## src/rtl/full_adder_pkg.sv

```systemverilog
// Shared constants for the registered ripple-carry adder: width limit and
// the values the output registers take while rst_n is low.
package full_adder_pkg;

    localparam int FA_MAX_WIDTH = 64;

    localparam logic [FA_MAX_WIDTH-1:0] FA_RST_SUM   = '0;
    localparam logic                    FA_RST_COUT  = 1'b0;
    localparam logic                    FA_RST_OVF   = 1'b0;
    localparam logic                    FA_RST_VALID = 1'b0;

endpackage

```

## src/rtl/full_adder_cell.sv

```systemverilog
// Combinational 1-bit full adder; chained co -> ci to build the ripple adder.
module full_adder_cell (
    input  logic a,
    input  logic b,
    input  logic ci,
    output logic s,
    output logic co
);

    assign s  = a ^ b ^ ci;
    assign co = (a & b) | (a & ci) | (b & ci);

endmodule

```

## src/rtl/full_adder.sv

```systemverilog
// Registered ripple-carry adder: {Cout, S} = A + B + Cin, one cycle latency,
// signed overflow flag and a valid pulse per accepted operand set.
module full_adder
    import full_adder_pkg::*;
#(
    parameter int WIDTH = 1
) (
    input  logic             clk,
    input  logic             rst_n,
    input  logic             in_valid,
    input  logic [WIDTH-1:0] A,
    input  logic [WIDTH-1:0] B,
    input  logic             Cin,
    output logic [WIDTH-1:0] S,
    output logic             Cout,
    output logic             Ovf,
    output logic             out_valid
);

    if (WIDTH < 1 || WIDTH > FA_MAX_WIDTH) begin : g_bad_width
        $fatal(1, "full_adder: WIDTH=%0d outside 1..%0d", WIDTH, FA_MAX_WIDTH);
    end

    logic [WIDTH:0]   carry;
    logic [WIDTH-1:0] sum_bits;

    assign carry[0] = Cin;

    for (genvar gi = 0; gi < WIDTH; gi++) begin : g_cell
        full_adder_cell u_cell (
            .a  (A[gi]),
            .b  (B[gi]),
            .ci (carry[gi]),
            .s  (sum_bits[gi]),
            .co (carry[gi+1])
        );
    end

    logic [WIDTH-1:0] sum_d,  sum_q;
    logic             cout_d, cout_q;
    logic             ovf_d,  ovf_q;
    logic             valid_d, valid_q;

    // Results only move when in_valid is high, so X/Z on idle inputs never
    // reaches the held outputs.
    always_comb begin
        sum_d   = sum_q;
        cout_d  = cout_q;
        ovf_d   = ovf_q;
        valid_d = in_valid;
        if (in_valid) begin
            sum_d  = sum_bits;
            cout_d = carry[WIDTH];
            ovf_d  = carry[WIDTH] ^ carry[WIDTH-1];
        end
    end

    always_ff @(posedge clk or negedge rst_n) begin
        if (!rst_n) begin
            sum_q   <= FA_RST_SUM[WIDTH-1:0];
            cout_q  <= FA_RST_COUT;
            ovf_q   <= FA_RST_OVF;
            valid_q <= FA_RST_VALID;
        end else begin
            sum_q   <= sum_d;
            cout_q  <= cout_d;
            ovf_q   <= ovf_d;
            valid_q <= valid_d;
        end
    end

    assign S         = sum_q;
    assign Cout      = cout_q;
    assign Ovf       = ovf_q;
    assign out_valid = valid_q;

endmodule

```

## config.mk

```make
export PLATFORM = ihp-sg13g2
export DESIGN_NAME = full_adder
export DESIGN_NICKNAME = d
export VERILOG_FILES = /design/src/rtl/full_adder_pkg.sv /design/src/rtl/full_adder_cell.sv /design/src/rtl/full_adder.sv
export SDC_FILE = /design/constraint.sdc
export NUM_CORES = 1
export LEC_CHECK = 0
export BUFFER_PORTS_ARGS = -buffer_cell sg13g2_buf_2
export CORE_AREA = 18 18 81 84
export CTS_BUF_LIST = sg13g2_buf_8 sg13g2_buf_16
export CTS_CLUSTER_DIAMETER = 30
export DETAILED_ROUTE_END_ITERATION = 10
export DIE_AREA = 0 0 99 102
export GPL_TIMING_DRIVEN = 0
export PLACE_DENSITY = 0.33
export REMOVE_ABC_BUFFERS = 1
export SLEW_MARGIN = 40
export SYNTH_ARGS = -nofsm -noshare
export SYNTH_HDL_FRONTEND = slang
export SYNTH_SLANG_ARGS = --single-unit
```

## constraint.sdc

```tcl
create_clock -name clk -period 1.5 [get_ports clk]
set_clock_uncertainty 0.05 [all_clocks]
set_input_delay 0.15 -clock clk [delete_from_list [all_inputs] [get_ports clk]]
set_output_delay 0.15 -clock clk [all_outputs]
set_load 0.02 [all_outputs]
```

==> metrics.md <==
| Metric | Value |
|---|---|
| Die Y | `102 µm` |
| XOR/XNOR Fraction of Synth Area | `8.70%` |
| Commonest cells post-synth | `4 x dfrbpq_1, 3 x mux2_1, 2 x nor2_1, 2 x xnor2_1` |
| Metal3 WL post-DR | `555 µm` |
| Max-Cap Viols | `0` |
| CTS buffer count | `3` |
| Ant diodes | `0` |
| Simple-gate share of the synthesized area | `10.9%` |
| DRT Metal2 WL | `127 µm` |
| RR Startpoint | `Ovf$_DFFE_PN0P_` |
| Top_reg_cell synth | `dfrbpq_1` |
| FF+latch count, synth | `4` |
| Tcrit/Tclk final | `40.6%` |
| Clk sinks | `4` |
| Hold Crit Start | `in_valid` |
| Dpl cells | `24` |
| Final Max Tran Viols | `0` |
| Combinational family with the most area after synthesis | `multiplexers` |
| Final Setup Violations | `0` |
| Status | `finished clean` |
| Wire per inst | `25.3 µm` |
| Comb power frac | `10.2%` |
| Mapped Area | `334 µm²` |
| Psw | `0.0000603 W` |
| Core area | `4010 µm²` |
| Row count | `17` |
| Area fraction in compound gates after synthesis | `5.43%` |
| Die Area | `10100 µm²` |
| Vias in the first global route | `150` |
| Fmax | `1640 MHz` |
| Crit path max fanout | `2` |
| CTS H-tree depth | `1` |
| Port buffer count | `9` |
| Initial antenna violation count | `0` |
| Gr usage total | `1.05%` |
| Top-level I/O count | `10` |
| Metal4 WL | `0 µm` |
| Post-Synthesis Cells | `15` |
| Slew HR | `96.6%` |
| Area of all placed cells without fillers | `486 µm²` |
| Sequential share of the synthesized area | `58.7%` |
| Finished Layout Cells | `27` |
| Avg Vias per Cell | `5.52` |
| CTS root buf | `buf_8` |
| Critical path's top delay family | `flip-flops` |
| Peak supply drop | `1.05 mV` |
| Pint | `0.000324 W` |
| Worst Reg-to-Reg Cells | `1` |
| Library cells used by synthesis | `8` |
| Arrival time at the worst endpoint | `410 ps` |
| Hold Path Cell Cnt | `1` |
| Fin crit period | `609 ps` |
| Post-DRT Antenna Nets | `0` |
| Setup bufs post-CTS | `0` |
| Post-synthesis mux area share | `16.3%` |
| Static Leak | `222 nW` |
| CP cell instances | `buf_2` |
| Drt total wl | `683 µm` |
| Tapcells | `0` |
| Slowest CP cell | `dfrbpq_1` |
| Clock Path Buffers | `2` |
| Layout cell share with drive strength beyond 1 | `44.4%` |
| Worst path depth | `1` |
| RePlAce Congestion | `0.477` |
| RSZ-0062 raised after global routing | `false` |
| Largest cells by area after synthesis | `dfrbpq_1 59%, mux2_1 16%, xnor2_1 8.7%, nor2_1 4.3%, nand3b_1 3.8%` |
| Count leader, synth | `dfrbpq_1` |
| DR pass1 iterations | `3` |
| Setup Crit Path Kind | `reg -> out` |
| Yosys warnings | `1` |
| Worst path max stage delay | `190 ps` |
| Reg2reg end | `Ovf$_DFFE_PN0P_` |
| GRT overflow | `0` |
| Largest net degree at the start of global routing | `6` |
| CTS tree | `built` |
| Switching Share | `15.7%` |
| Top Layer Used | `Metal3` |
| Total Nets Final | `35` |
| # resized after CTS | `0` |
| Buf/Inv on CP | `1` |
| Pwr dens | `791 nW/µm²` |
| CP required | `1300 ps` |
| DR iter-0 viols | `8` |
| Clk pin slew, worst setup/hold paths | `20 ps` |
| Area after DPL | `415 µm²` |
| Share of the synthesized area in the top cell type | `58.7%` |
| Routed vias | `149` |
| Clk pwr share | `47.7%` |
| Area Growth Syn to Fin | `45.7%` |
| Final Hold Vio Count | `0` |
| Chip width | `99 µm` |
| Hold Slack | `108 ps` |
| Starting Density | `8.33%` |
| CTS Hold Bufs | `0` |
| FF-to-FF setup slack | `1050 ps` |
| Drt drc | `0` |
| First-pass GRT wire length | `885 µm` |
| Reg power frac | `42.1%` |
| Worst-Skew Late Latency | `120 ps` |
| Cell taking the most area after synthesis | `dfrbpq_1` |
| Hold WC Path Type | `in -> reg` |
| Max-fanout violation count | `0` |
| Avg Cell Area, Syn | `22.3 µm²` |
| Worst Tran Pin Value | `84.1 ps` |
| Total negative slack | `0 ps` |
| CP startpoint kind | `register` |
| Hold EP | `out_valid$_DFF_PN0_` |
| Crit. End Element | `output pin` |
| Tot Pwr | `0.000385 W` |
-- sequential cells by signal, indices dropped and copies added (netlist names) --
name / flops
out_valid: 1
S: 1
Cout: 1
Ovf: 1
-- layout make-up --
type                    instances  area, µm²
clock buffers                   3       70.8
repair buffers                  9       81.6
multi-input cells              11        138
fillers                       304       3520
flip-flops and latches          4        196
-- power groups by stage --
stage          Combinational, W  Sequential, W  Clock (W)
6_report              0.0000392       0.000162   0.000184
5_1_grt               0.0000423       0.000163   0.000191
4_1_cts               0.0000399       0.000162   0.000185
3_5_place_dp          0.0000398       0.000163          0
3_3_place_gp          0.0000402       0.000163          0
2_1_floorplan         0.0000129       0.000169          0
-- metrics by stage --
step                utilization [%]  setup WS, ps
detailed placement             10.4           771
global placement               10.4           772
floorplan                         -           897
finish                         12.1           891
global route                   12.1           837
CTS                            12.1           883
-- how the worst max path moves through the flow --
stage	start	to	slack (ps)
2_1_floorplan	B	S$_DFFE_PN0P_	900
3_3_place_gp	Cin	S$_DFFE_PN0P_	770
3_5_place_dp	Cin	S$_DFFE_PN0P_	770
4_1_cts	Ovf$_DFFE_PN0P_	Ovf	880
5_1_grt	Cin	S$_DFFE_PN0P_	840
6_report	Ovf$_DFFE_PN0P_	Ovf	890
-- routing by layer --
| layer | vias to the layer above | GRT usage, % |
|---|---|---|
| Metal5 | - | 0 |
| Metal4 | 0 | 0 |
| Metal3 | 0 | 3.16 |
| Metal2 | 70 | 0.752 |
| Metal1 | 79 | - |
-- cell families (layout without fill, tap and decap cells) --
kind of cell / after synthesis / in the layout
mux: 3 / 3
compound gates: 2 / 2
simple gates: 4 / 4
buf+inv: 0 / 12
flops: 4 / 4
xor+xnor: 2 / 2
-- placed cells by master (no fill, tap or decap) --
master,instances
buf_8,3
nand3b_1,1
a21oi_1,1
nor2_1,2
nand2b_1,1
buf_2,9
o21ai_1,1
xnor2_1,2
mux2_1,3
dfrbpq_1,4
No activity file was read; power rests on OpenSTA's default activity.
